[config.mk]
export PLATFORM = ihp-sg13g2
export DESIGN_NAME = transaction_sequencer
export DESIGN_NICKNAME = d
export VERILOG_FILES = /design/src/rtl/transaction_sequencer.sv
export SDC_FILE = /design/constraint.sdc
export NUM_CORES = 1
export LEC_CHECK = 0
export BUFFER_PORTS_ARGS = -buffer_cell sg13g2_buf_1
export CELL_PAD_IN_SITES_DETAIL_PLACEMENT = 1
export CELL_PAD_IN_SITES_GLOBAL_PLACEMENT = 1
export CORE_MARGIN = 22
export CORE_UTILIZATION = 46
export DETAILED_ROUTE_END_ITERATION = 8
export GPL_TIMING_DRIVEN = 0
export PLACE_DENSITY_LB_ADDON = 0.25
export SLEW_MARGIN = 25
export SYNTH_ARGS = -nofsm -noshare
export SYNTH_HDL_FRONTEND = slang
export SYNTH_SLANG_ARGS = --single-unit
export TNS_END_PERCENT = 30
[constraint.sdc]
create_clock -name clock -period 1.8 [get_ports clock]
set_input_delay 0.27 -clock clock [delete_from_list [all_inputs] [get_ports clock]]
set_output_delay 0.27 -clock clock [all_outputs]
set_load 0.01 [all_outputs]
[src/rtl/transaction_sequencer.sv]
// -----------------------------------------------------------------------------
// transaction_sequencer
//   Control FSM for the coin transaction flow. A transaction runs NUM_STEPS
//   datapath steps, each preceded by a travel phase. Each phase can time out,
//   and the controller can abort the transaction. A step can report failure.
//   Completion raises a 1-cycle txn_done pulse. An error exit raises a 1-cycle
//   txn_error pulse, and err_code keeps the cause until the next accepted start.
//
// Ports
//   clock             rising-edge clock
//   resetn            asynchronous active-low reset
//   start_transaction start request, sampled in IDLE only
//   done_travel       travel phase complete, sampled in TRAVEL only
//   done_step         step complete, sampled in STEP only
//   step_ok           step result qualified by done_step (1 = pass)
//   abort             cancel the in-flight transaction (TRAVEL/STEP only)
//   step              active step index 1..NUM_STEPS in TRAVEL/STEP, else 0
//   travel            active travel index 1..NUM_STEPS in TRAVEL, else 0
//   busy              high in TRAVEL or STEP
//   txn_done          1-cycle pulse, all steps passed
//   txn_error         1-cycle pulse, transaction ended on an error
//   err_code          00 none, 01 step fail, 10 timeout, 11 abort
// -----------------------------------------------------------------------------
module transaction_sequencer #(
  parameter int NUM_STEPS      = 4,
  parameter int IDX_W          = 3,
  parameter int TIMEOUT_CYCLES = 1024,
  parameter int CNT_W          = 16
) (
  input  logic             clock,
  input  logic             resetn,
  input  logic             start_transaction,
  input  logic             done_travel,
  input  logic             done_step,
  input  logic             step_ok,
  input  logic             abort,
  output logic [IDX_W-1:0] step,
  output logic [IDX_W-1:0] travel,
  output logic             busy,
  output logic             txn_done,
  output logic             txn_error,
  output logic [1:0]       err_code
);

  typedef enum logic [2:0] {
    S_IDLE, S_TRAVEL, S_STEP, S_DONE, S_ERROR
  } state_t;

  localparam logic [1:0] ERR_NONE  = 2'b00;
  localparam logic [1:0] ERR_STEP  = 2'b01;
  localparam logic [1:0] ERR_TMO   = 2'b10;
  localparam logic [1:0] ERR_ABORT = 2'b11;

  localparam logic [IDX_W-1:0] LAST_IDX = IDX_W'(NUM_STEPS);
  localparam bit               TMO_EN   = (TIMEOUT_CYCLES != 0);
  localparam logic [CNT_W-1:0] TMO_LAST =
    CNT_W'((TIMEOUT_CYCLES == 0) ? 0 : TIMEOUT_CYCLES - 1);

  state_t           state, nxt_state;
  logic [IDX_W-1:0] idx, nxt_idx;
  logic [1:0]       nxt_err;
  logic [CNT_W-1:0] timer;
  logic             tmo;

  // The last permitted cycle of the phase. A completing input seen in the
  // same cycle still takes priority over the timeout.
  assign tmo = TMO_EN && (timer == TMO_LAST);

  always_comb begin
    nxt_state = state;
    nxt_idx   = idx;
    nxt_err   = err_code;
    case (state)
      S_IDLE: begin
        if (start_transaction) begin
          nxt_state = S_TRAVEL;
          nxt_idx   = IDX_W'(1);
          nxt_err   = ERR_NONE;
        end
      end
      S_TRAVEL: begin
        if (abort) begin
          nxt_state = S_ERROR;
          nxt_err   = ERR_ABORT;
        end else if (done_travel) begin
          nxt_state = S_STEP;
        end else if (tmo) begin
          nxt_state = S_ERROR;
          nxt_err   = ERR_TMO;
        end
      end
      S_STEP: begin
        if (abort) begin
          nxt_state = S_ERROR;
          nxt_err   = ERR_ABORT;
        end else if (done_step) begin
          if (!step_ok) begin
            nxt_state = S_ERROR;
            nxt_err   = ERR_STEP;
          end else if (idx == LAST_IDX) begin
            nxt_state = S_DONE;
          end else begin
            nxt_state = S_TRAVEL;
            nxt_idx   = idx + 1'b1;
          end
        end else if (tmo) begin
          nxt_state = S_ERROR;
          nxt_err   = ERR_TMO;
        end
      end
      S_DONE, S_ERROR: nxt_state = S_IDLE;
      default:         nxt_state = S_IDLE;
    endcase
    // The index is only meaningful while a phase is active.
    if (nxt_state != S_TRAVEL && nxt_state != S_STEP) nxt_idx = '0;
  end

  // State, timer and outputs are registered together. The outputs decode the
  // next state, so they line up with the state register.
  always_ff @(posedge clock or negedge resetn) begin
    if (!resetn) begin
      state     <= S_IDLE;
      idx       <= '0;
      timer     <= '0;
      err_code  <= ERR_NONE;
      step      <= '0;
      travel    <= '0;
      busy      <= 1'b0;
      txn_done  <= 1'b0;
      txn_error <= 1'b0;
    end else begin
      state    <= nxt_state;
      idx      <= nxt_idx;
      err_code <= nxt_err;
      // The timer restarts on every phase entry, including TRAVEL->STEP.
      if (nxt_state != state || (state != S_TRAVEL && state != S_STEP))
        timer <= '0;
      else
        timer <= timer + 1'b1;
      step      <= (nxt_state == S_TRAVEL || nxt_state == S_STEP) ? nxt_idx : '0;
      travel    <= (nxt_state == S_TRAVEL) ? nxt_idx : '0;
      busy      <= (nxt_state == S_TRAVEL || nxt_state == S_STEP);
      txn_done  <= (nxt_state == S_DONE);
      txn_error <= (nxt_state == S_ERROR);
    end
  end

endmodule

**Yosys cells after proc, flatten, opt, wreduce, memory -nomap -nowiden**

Index checks and enable logic that the tools add are counted.

- $add $sub $neg: 2
- $mul: 0
- Divide/modulo/power cells: 0
- Order comparisons: 0
- Eq/ne operators: 16
- Shift operators: 0
- Multiplexer cells: 27
- Bitwise logic cells: 0
- Reductions and logical operators: 7

Operators by type and width:

| kind | count |
|---|---|
| $mux W3 | 15 |
| $add A16 B1 Y16 const B | 1 |
| $eq A16 B10 Y1 const B | 1 |
| $mux W16 | 1 |
| $mux W2 | 8 |
| $eq A3 B2 Y1 const B | 3 |
| $pmux W3 S3 | 1 |
| $eq A3 B1 Y1 const B | 2 |
| $eq A3 B3 Y1 const B | 2 |
| $ne A3 B1 Y1 const B | 2 |
| $ne A3 B2 Y1 const B | 2 |
| $pmux W2 S3 | 1 |
| $pmux W3 S2 | 1 |
| $ne A4 B4 Y1 const B | 1 |
| $reduce_and A4 Y1 | 1 |
| $add A3 B1 Y3 const B | 1 |
| $logic_not A3 Y1 | 1 |
| $ne A3 B3 Y1 | 1 |
| $ne A3 B3 Y1 const B | 1 |
| $reduce_bool A3 Y1 | 1 |
| $logic_and A1 B1 Y1 | 2 |
| $logic_or A1 B1 Y1 | 2 |
| $ne A2 B2 Y1 const B | 1 |

- Bits in registers: 33
- Bits in latches: 0
- Bits in writable memories: 0
- Memory bits (read-only): 0
- Output and inout port bits: 11
- Logic and storage cells: 61
- Memories: 0

**Logic depth before layout (Yosys ltp)**

Gate-level depths: netlist of the first run.

- Depth in word-level cells: 10
- Depth in mapped cells: 9
- Gate-level depth less buffers: 7

**Worst setup path before layout of the first run**

OpenSTA, ideal clock, no wires.

- Path type: reg2reg
- Start: register timer[0]
- End: register timer[15]
- Library setup time: 0.121 ns
- Data arrival time: 1.137 ns
- Data required time: 1.679 ns
- Path slack: 0.542 ns
- Cell stages (with the launch flop): 7
- Path buffers: 0
- Period minus slack after synthesis: 1.258 ns
- Path through: dfrbpq_1 -> nand4_1 -> nor3_2 -> and4_2 -> nand3_1 -> xor2_1 -> nor2_1

- Longest elaborated chain between the ends: 8
- Elaborated cells between the ends (all ways): 11

RTL lines:

| item | line | text |
|---|---|---|
| from (decl) | 62 | `logic [CNT_W-1:0] timer;` |
| from (signal assigned) | 139 | `timer <= timer + 1'b1;` |
| $eq A16 B10 Y1 | 67 | `assign tmo = TMO_EN && (timer == TMO_LAST);` |
| $mux W3 | 87, 106 |  |
| $mux W3, on equally long branches | 96, 85 |  |
| $mux W3, on equally long branches | 93, 82 |  |
| $pmux W3 S3 | 73 | `case (state)` |
| $ne A3 B3 Y1 | 136 | `if (nxt_state != state \|\| (state != S_TRAVEL && state != S_STEP))` |
| $logic_or A1 B1 Y1 | 136 |  |
| $mux W16 (*) | 136 |  |

Mark *: on every way between the ends. The rest lies on a longest branch, timed or not.
A chain may end at the register's enable or synchronous reset.

**Worst setup path in the final report of the first run**

- Start: register timer[0]
- End: register timer[12]

The elaborated chain is that of the path after synthesis.

==> results of run 1 <==
-- per-stage QoR --
stage / area [um^2] / utilization (%) / power, W
2_1_floorplan: 2573 / - / 0.001118
3_3_place_gp: 2696 / 50.46 / 0.001190
3_5_place_dp: 2747 / 51.41 / 0.001201
4_1_cts: 2894 / 54.16 / 0.001542
5_1_grt: 2894 / 54.16 / 0.001591
6_report: 2894 / 54.16 / 0.001527
-- Yosys cell counts, drive strengths merged --
| library cell | count | share of area (%) |
|---|---|---|
| dfrbpq | 29 | 55 |
| nor2 | 26 | 7.3 |
| xor2 | 10 | 5.6 |
| nand2 | 9 | 2.5 |
| o21ai | 8 | 2.8 |
| nand3 | 7 | 2.5 |
| xnor2 | 7 | 3.9 |
| nand2b | 6 | 2.1 |
| a21oi | 5 | 1.8 |
| inv | 5 | 1.1 |
| and2 | 4 | 1.4 |
| buf | 4 | 1.6 |
| nor3 | 4 | 2.0 |
| a21o | 3 | 1.5 |
| nand4 | 3 | 1.3 |
| nor2b | 3 | 1.2 |
| nor4 | 3 | 1.3 |
| and4 | 2 | 1.2 |
| nand3b | 2 | 0.99 |
| or4 | 2 | 1.1 |
| a22oi | 1 | 0.42 |
| mux2 | 1 | 0.71 |
| or2 | 1 | 0.42 |
-- cell type report --
type / instances / share of cell area, %
multi-input combinational: 107 / 37.43
sequential: 29 / 49.09
timing repair buffer: 24 / 6.019
clock buffer: 9 / 4.514
buffer: 4 / 1.379
clock inverter: 3 / 0.5643
inverter: 5 / 1.003
-- flip-flops by register name (all words and copies together), names as in the netlist --
| signal | cells |
|---|---|
| timer | 16 |
| txn_error | 1 |
| busy | 1 |
| err_code | 2 |
| state | 2 |
| txn_done | 1 |
| step | 1 |
| idx | 2 |
| travel | 3 |
-- cells in the final DEF, fill, tap and decap left out, types with 2 or more instances in the layout --
cell / count
a21o_1: 3
a21oi_1: 5
and2_1: 4
buf_1: 25
buf_2: 2
buf_4: 10
dfrbpq_1: 29
inv_1: 7
nand2_1: 9
nand2b_1: 6
nand3_1: 7
nand3b_1: 2
nand4_1: 3
nor2_1: 26
nor2b_1: 2
nor3_1: 2
nor3_2: 2
nor4_1: 3
o21ai_1: 8
or4_1: 2
xnor2_1: 7
xor2_1: 10
-- power groups by stage --
stage	Sequential, W	Combinational, W	Clock [W]
final	0.000990	0.000197	0.000340
after floorplan	0.00100	0.000115	0
after global placement	0.000998	0.000192	0
after global routing	0.000995	0.000222	0.000373
after detailed placement	0.000999	0.000201	0
after CTS	0.000990	0.000203	0.000349
-- tightest hold or removal path, delay by kind of cell --
| kind | cells | cell delay, ns |
|---|---|---|
| simple gates | 1 | 0.05 |
| buf+inv | 1 | 0.08 |
| compound gates | 1 | 0.06 |
-- routing by layer --
metal,wire [um],up-vias,global-route usage (%)
Metal1,-,582,-
Metal2,2674,508,14.07
Metal3,1728,17,6.497
Metal4,100,0,0
Metal5,0,-,0
-- cell families after synthesis --
logic type	share of synthesized area, %
AO/OA/AOI/OAI	6.487
XOR/XNOR	9.591
AND/OR/NAND/NOR	25.32
buffers and inverters	2.680
multiplexers	0.7052
flip-flops	55.22
-- worst max path at each step --
stage	cells past startpoint	slack (ns)	endpoint	start
floorplan	6	0.54	timer[15]$_DFF_PN0_	timer[0]$_DFF_PN0_
global placement	6	0.32	idx[1]$_DFF_PN0_	timer[0]$_DFF_PN0_
detailed placement	7	0.18	timer[12]$_DFF_PN0_	timer[0]$_DFF_PN0_
CTS	7	0.17	timer[12]$_DFF_PN0_	timer[0]$_DFF_PN0_
global route	7	0.03	timer[9]$_DFF_PN0_	timer[0]$_DFF_PN0_
finish	7	0.18	timer[12]$_DFF_PN0_	timer[0]$_DFF_PN0_
==> impl_metrics.yaml, run 1 <==
placed_design:
  dp_cells: 169
  gp_congestion: 0.4892
  dp_slack_ns: 0.1791
  numPortBuffers: 17
  dp_hpwl_um: 3476
worst_hold_path:
  hold-path-cell-count: 3
  worstHoldEndpoint: "txn_error$_DFF_PN0_"
  min-delay-start: "done_step"
  worstHoldPathType: "in -> reg"
power_and_ir_drop:
  p_int_w: 0.001225
  irDropWorstVdd_v: 0.005630
  pwr-share-clk_pct: 22.3
  p_sw_share_pct: 19.77
  p_leak_nw: 146.7
  seqPwrFrac_pct: 64.8
  power_frac_comb_pct: 12.9
  p_per_area_nw_per_um2: 527.8
  switchingPower_w: 0.0003019
worst_setup_path:
  crit_slowest_cell: "nand4_1"
  cpPeakStageDelay_ns: 0.33
  crit_buf_inv: 3
  arrival_ns: 1.71
  required_ns: 1.89
  worstReg2RegEnd: "timer[12]$_DFF_PN0_"
  crit_family: "simple AND/OR/NAND/NOR gates"
  setup.worst_path.start_class: "flop"
  r2r_start: "timer[0]$_DFF_PN0_"
  endpoint_kind: "flop"
  crit_top_cell: "buf_1"
  critPathKind: "reg -> reg"
  rrSetupSlack_ns: 0.18
  path_max_fanout: 8
  r2r_cells: 7
  crit_chain: "nand4_1 -> nor3_2 -> nand3b_1 -> buf_1 -> buf_2 -> buf_1 -> nor2_1"
synthesis:
  ys_types: 29
  synth_area_per_cell_um2: 17.74
  ys_seq_area_share_pct: 55.22
  yosys_warnings: 1
  synthesis.nets: 152
  syn-cell-area_um2: 2573
  synth_seq_cells: 29
  synth_cells: 145
sta:
  timing.setup.tns_ns: 0
  setup_viol: 0
  relSlewSlack_pct: 85.46
  rsz0062_at_grt: "false"
  period_share_pct: 89.77
  fin_crit_ns: 1.616
  whs_ns: 0.2836
  fmax_ghz: 0.6189
  finalClockSkew_ns: 0.004855
  slew_viol_final: 0
  worstMarginPinSlew_ns: 0.3646
  setup_slack_ns: 0.1842
  hold_viol_final: 0
  drv_fanout: 0
floorplanning:
  die_w_um: 118.8
  rows: 19
  die_area_um2: 14110
  core_um2: 5343
  initial_core_util_pct: 48.15
  pin_count: 18
  num_tap_cells: 0
  die-height_um: 118.8
job:
  maxCapViolCount: 0
global_route:
  grt_pass1_wl_um: 7272
  grtUsageTotal_pct: 4.891
  antenna_found_initial: 0
  grt_start_max_net_pins: 9
  grt_overflow: 0
  first_global_vias: 1157
cts:
  numCtsBuffers: 9
  cts_max_level: 3
  clock-sinks: 29
  clockBufferDepth: 2
  post-cts-setup-buffers: 0
  hold_buffers: 0
  cts_resized: 0
  insertion_delay_ns: 0.22
  cts_root_buffer: "buf_4"
  cts_tree: "built"
  cts.reportedPaths.clkPinSlew_ns: 0.04
route:
  drt_iter0_markers: 54
  wl_per_cell_um: 24.88
  dr.pass1.iters: 4
  drc_errors: 0
  finalWirelength_um: 4503
  ant_nets: 0
  vias_per_cell: 6.116
  vias: 1107
cells_and_area:
  multi_input_area_um2: 1083
  instances_no_fill: 181
  final_layout_size_suffix_gt1_share_pct: 9.945
  n_antenna_cell: 0
  syn_to_final_growth_pct: 12.48
  regArea_um2: 1421
  fillers: 358
  num-nets-final: 187
run_status:
  status: "completed"
No activity file was read; power rests on OpenSTA's default activity.
==> inputs of run 2 (changes only) <==
- REMOVE_ABC_BUFFERS: default -> 1
==> run 2 against run 1 <==
Against the previous run:
- clock skew up 0.0015 ns
- first-iteration DRC count up 9.3%
- flip-flop and latch count unchanged
- die area did not move
- routed wire length up 0.47%
- design area decreased by 1.4%
- global-route usage decreased by 0.15 points
- combinational power shrank 3%
- count of clock-buffer cells in the layout unchanged
- clock power rose by 2%
- worst hold slack got worse by 0.014 ns
- highest routed layer unchanged
==> impl_metrics.yaml, run 2 (synthesized netlist as in run 1, its figures left out) <==
run_status:
  status: "completed"
cells_and_area:
  multi_input_area_um2: 1083
  n_antenna_cell: 0
  regArea_um2: 1421
  largest_register_ffs: 16
  num-nets-final: 183
  syn_to_final_growth_pct: 10.93
  largestRegisters: "timer x16, travel x3"
  fillers: 367
  layout_common_cells: "29 x dfrbpq_1, 26 x nor2_1, 24 x buf_1"
  final_common_cell: "dfrbpq_1"
  top_register: "timer"
  final_layout_size_suffix_gt1_share_pct: 8.475
power_and_ir_drop:
  irDropWorstVdd_v: 0.005020
  switchingPower_w: 0.0003101
  p_int_w: 0.001219
  seqPwrFrac_pct: 64.8
  p_per_area_nw_per_um2: 535.8
  p_leak_nw: 147.4
  p_sw_share_pct: 20.28
  pwr-share-clk_pct: 22.7
  power_frac_comb_pct: 12.5
route:
  vias_per_cell: 6.153
  dr_wl_metal4_um: 51
  route.metal3.wl_um: 1741
  drc_errors: 0
  ant_nets: 0
  top_layer: "Metal4"
  drt_iter0_markers: 59
  vias: 1089
  wl_per_cell_um: 25.56
  finalWirelength_um: 4524
  dr.pass1.iters: 4
  wl_metal2_um: 2731
global_route:
  first_global_vias: 1155
  antenna_found_initial: 0
  grt_overflow: 0
  grt_pass1_wl_um: 7063
  grtUsageTotal_pct: 4.738
  grt_start_max_net_pins: 9
sta:
  setup_viol: 0
  period_share_pct: 87.93
  finalClockSkew_ns: 0.006325
  fin_crit_ns: 1.583
  whs_ns: 0.2697
  worstMarginPinSlew_ns: 0.3428
  timing.setup.tns_ns: 0
  relSlewSlack_pct: 86.33
  drv_fanout: 0
  slew_viol_final: 0
  fmax_ghz: 0.6318
  hold_viol_final: 0
  rsz0062_at_grt: "false"
cts:
  cts_tree: "built"
  cts_root_buffer: "buf_4"
  clockBufferDepth: 2
  hold_buffers: 0
  cts.reportedPaths.clkPinSlew_ns: 0.04
  insertion_delay_ns: 0.22
  post-cts-setup-buffers: 0
  numCtsBuffers: 9
  clock-sinks: 29
  cts_resized: 0
  cts_max_level: 3
worst_setup_path:
  arrival_ns: 1.68
  cp-startpoint: "timer[0]$_DFF_PN0_"
  path_max_fanout: 8
  cp-endpoint: "timer[12]$_DFF_PN0_"
  r2r_start: "timer[0]$_DFF_PN0_"
  rrSetupSlack_ns: 0.22
  setup.worst_path.start_class: "flop"
  required_ns: 1.89
  worstReg2RegEnd: "timer[12]$_DFF_PN0_"
  r2r_cells: 6
  critPathKind: "reg -> reg"
  endpoint_kind: "flop"
floorplanning:
  num_tap_cells: 0
  rows: 19
  die_w_um: 118.8
  die_area_um2: 14110
  die-height_um: 118.8
  initial_core_util_pct: 48.15
  pin_count: 18
  core_um2: 5343
job:
  maxCapViolCount: 0
placed_design:
  gp_congestion: 0.4850
  numPortBuffers: 17
  dp_hpwl_um: 3450
worst_hold_path:
  worstHoldPathType: "in -> async"
-- run 2: how the worst min path moves through the flow --
stage / endpoint / slack, ns / cells after the start
final: timer[3]$_DFF_PN0_ / 0.27 / 1
after global routing: timer[3]$_DFF_PN0_ / 0.27 / 1
after CTS: timer[3]$_DFF_PN0_ / 0.27 / 1
after detailed placement: err_code[1]$_DFFE_PN0P_ / 0.28 / 2
after global placement: err_code[1]$_DFFE_PN0P_ / 0.27 / 2
after floorplan: timer[0]$_DFF_PN0_ / 0.29 / 1
-- run 2: critical path, stage by stage, from the launching register on --
cell      delay [ns]
dfrbpq_1        0.23
nand4_1         0.33
nor3_2          0.27
nand3b_1        0.16
buf_1           0.18
buf_1           0.21
nor2_1          0.08
-- run 2: final cells by class --
type	instances	share of cell area, %
Sequential cell	29	49.78
Inverter	5	1.017
Clock buffer	9	4.577
Multi-Input combinational cell	107	37.95
Timing Repair Buffer	24	6.103
Clock inverter	3	0.5722
-- run 2: power groups by stage --
stage,clock network (W),logic [W],registers (W)
after global routing,0.000379,0.000216,0.000994
final,0.000347,0.000191,0.000991
after CTS,0.000355,0.000197,0.000990
after global placement,0,0.000178,0.00100
after detailed placement,0,0.000195,0.000999
after floorplan,0,0.000103,0.00101
-- run 2: per-stage QoR --
stage	std cells	cell area (um^2)	util, %	setup slack (ns)	power [W]
after detailed placement	165	2707	50.66	0.2082	0.001194
after floorplan	141	2533	-	0.5287	0.001110
after global routing	177	2854	53.41	0.05399	0.001589
final	177	2854	53.41	0.2172	0.001529
after CTS	177	2854	53.41	0.2004	0.001542
after global placement	158	2656	49.71	0.3006	0.001180
-- run 2: routing by layer --
layer	vias up	track usage (%)
Metal1	574	-
Metal2	502	13.25
Metal3	13	6.573
Metal4	0	0
Metal5	-	0
==> inputs of run 3 (changes only) <==
- MAX_ROUTING_LAYER: default -> Metal4
==> run 3 against run 2 <==
Against the previous run:
- via count down 1.4%
- worst setup slack better by 0.0044 ns
- design area unchanged
- clock power hardly changed
- highest routed layer unchanged
- die area unchanged
- critical path depth did not move
- core utilization did not move
- first-iteration DRC count rose by 3.4%
- maximum frequency up 0.28%
==> impl_metrics.yaml, run 3 (synthesized netlist as in run 1, its figures left out) <==
power_and_ir_drop:
  total_power_w: 0.001527
  irDropWorstVdd_v: 0.005000
  p_leak_nw: 147.4
  p_per_area_nw_per_um2: 535.0
placed_design:
  dp_cells: 165
  gp_congestion: 0.5989
  dp_hpwl_um: 3450
  dp_slack_ns: 0.2082
  numPortBuffers: 17
cells_and_area:
  largest_register_ffs: 16
  n_antenna_cell: 0
  syn_to_final_growth_pct: 10.93
  layout_common_cells: "29 x dfrbpq_1, 26 x nor2_1, 24 x buf_1"
  final_layout_size_suffix_gt1_share_pct: 8.475
  largestRegisters: "timer x16, travel x3"
  final_common_cell: "dfrbpq_1"
  top_register: "timer"
  multi_input_area_um2: 1083
  num-nets-final: 183
  regArea_um2: 1421
  instances_no_fill: 177
  fillers: 367
cts:
  cts_root_buffer: "buf_4"
  cts.reportedPaths.clkPinSlew_ns: 0.04
  clockBufferDepth: 2
  post-cts-setup-buffers: 0
  clock-sinks: 29
  numCtsBuffers: 9
  hold_buffers: 0
  insertion_delay_ns: 0.22
  cts_resized: 0
  cts_tree: "built"
  cts_max_level: 3
route:
  drt_iter0_markers: 61
  finalWirelength_um: 4518
  ant_nets: 0
  drc_errors: 0
  wl_per_cell_um: 25.53
  vias: 1074
  dr.pass1.iters: 4
  vias_per_cell: 6.068
floorplanning:
  pin_count: 18
  rows: 19
  core_um2: 5343
  die-height_um: 118.8
  die_area_um2: 14110
  die_w_um: 118.8
  initial_core_util_pct: 48.15
  num_tap_cells: 0
sta:
  worstMarginPinSlew_ns: 0.3473
  period_share_pct: 87.69
  fin_crit_ns: 1.578
  relSlewSlack_pct: 86.15
  hold_viol_final: 0
  setup_viol: 0
  slew_viol_final: 0
  rsz0062_at_grt: "false"
  setup_slack_ns: 0.2216
  finalClockSkew_ns: 0.005585
  fmax_ghz: 0.6336
  drv_fanout: 0
  timing.setup.tns_ns: 0
global_route:
  grt_start_max_net_pins: 9
  first_global_vias: 1165
  grt_util_metal2_pct: 13.22
  antenna_found_initial: 0
  grt_pass1_wl_um: 7092
  grt_overflow: 0
  grt_util_metal4_pct: 0
  grtUsageTotal_pct: 6.606
  grtUsagemetal3_pct: 6.599
  grt_busiest_layer: "Metal2"
worst_setup_path:
  cp-endpoint: "timer[12]$_DFF_PN0_"
  r2r_start: "timer[0]$_DFF_PN0_"
  rrSetupSlack_ns: 0.22
  cp-startpoint: "timer[0]$_DFF_PN0_"
  endpoint_kind: "flop"
  required_ns: 1.89
  path_max_fanout: 8
  critPathKind: "reg -> reg"
  arrival_ns: 1.67
  worstReg2RegEnd: "timer[12]$_DFF_PN0_"
  r2r_cells: 6
  setup.worst_path.start_class: "flop"
worst_hold_path:
  worstHoldPathType: "in -> async"
run_status:
  status: "completed"
job:
  maxCapViolCount: 0
## run 3: cell counts in the layout (fill, tap and decap cells not counted)
No cell type changed its count.
## run 3: layer usage
| layer | wire length [um] | vias to the layer above |
|---|---|---|
| Metal5 | 0 | - |
| Metal4 | 89 | 0 |
| Metal1 | - | 571 |
| Metal3 | 1726 | 21 |
| Metal2 | 2702 | 482 |
## run 3: area by class of cell
cell class,instances,share of cell area (%)
sequential,29,49.78
inverter,5,1.017
timing repair buffer,24,6.103
multi-input combinational,107,37.95
clock inverter,3,0.5722
clock buffer,9,4.577
## run 3: worst max-delay path: stages (launching register included)
cell	delay, ns
dfrbpq_1	0.23
nand4_1	0.34
nor3_2	0.27
nand3b_1	0.16
buf_1	0.18
buf_1	0.20
nor2_1	0.08
## run 3: report_power, final
group / internal [W] / switching (W)
combinational: 0.0000736 / 0.000117
sequential: 0.000958 / 0.0000325
clock: 0.000187 / 0.000158
total: 0.00122 / 0.000308
## run 3: worst min-delay path by stage
stage	from	to	cells past startpoint
global route	resetn	timer[3]$_DFF_PN0_	1
floorplan	timer[0]$_DFF_PN0_	timer[0]$_DFF_PN0_	1
CTS	resetn	timer[3]$_DFF_PN0_	1
global placement	err_code[1]$_DFFE_PN0P_	err_code[1]$_DFFE_PN0P_	2
detailed placement	err_code[1]$_DFFE_PN0P_	err_code[1]$_DFFE_PN0P_	2
finish	resetn	timer[3]$_DFF_PN0_	1
## run 3: per-stage QoR
stage / area, um^2 / util [%] / hold slack (ns)
after floorplan: 2533 / - / 0.2853
after global placement: 2656 / 49.71 / 0.2708
after detailed placement: 2707 / 50.66 / 0.2795
after CTS: 2854 / 53.41 / 0.2666
after global routing: 2854 / 53.41 / 0.2690
final: 2854 / 53.41 / 0.2618
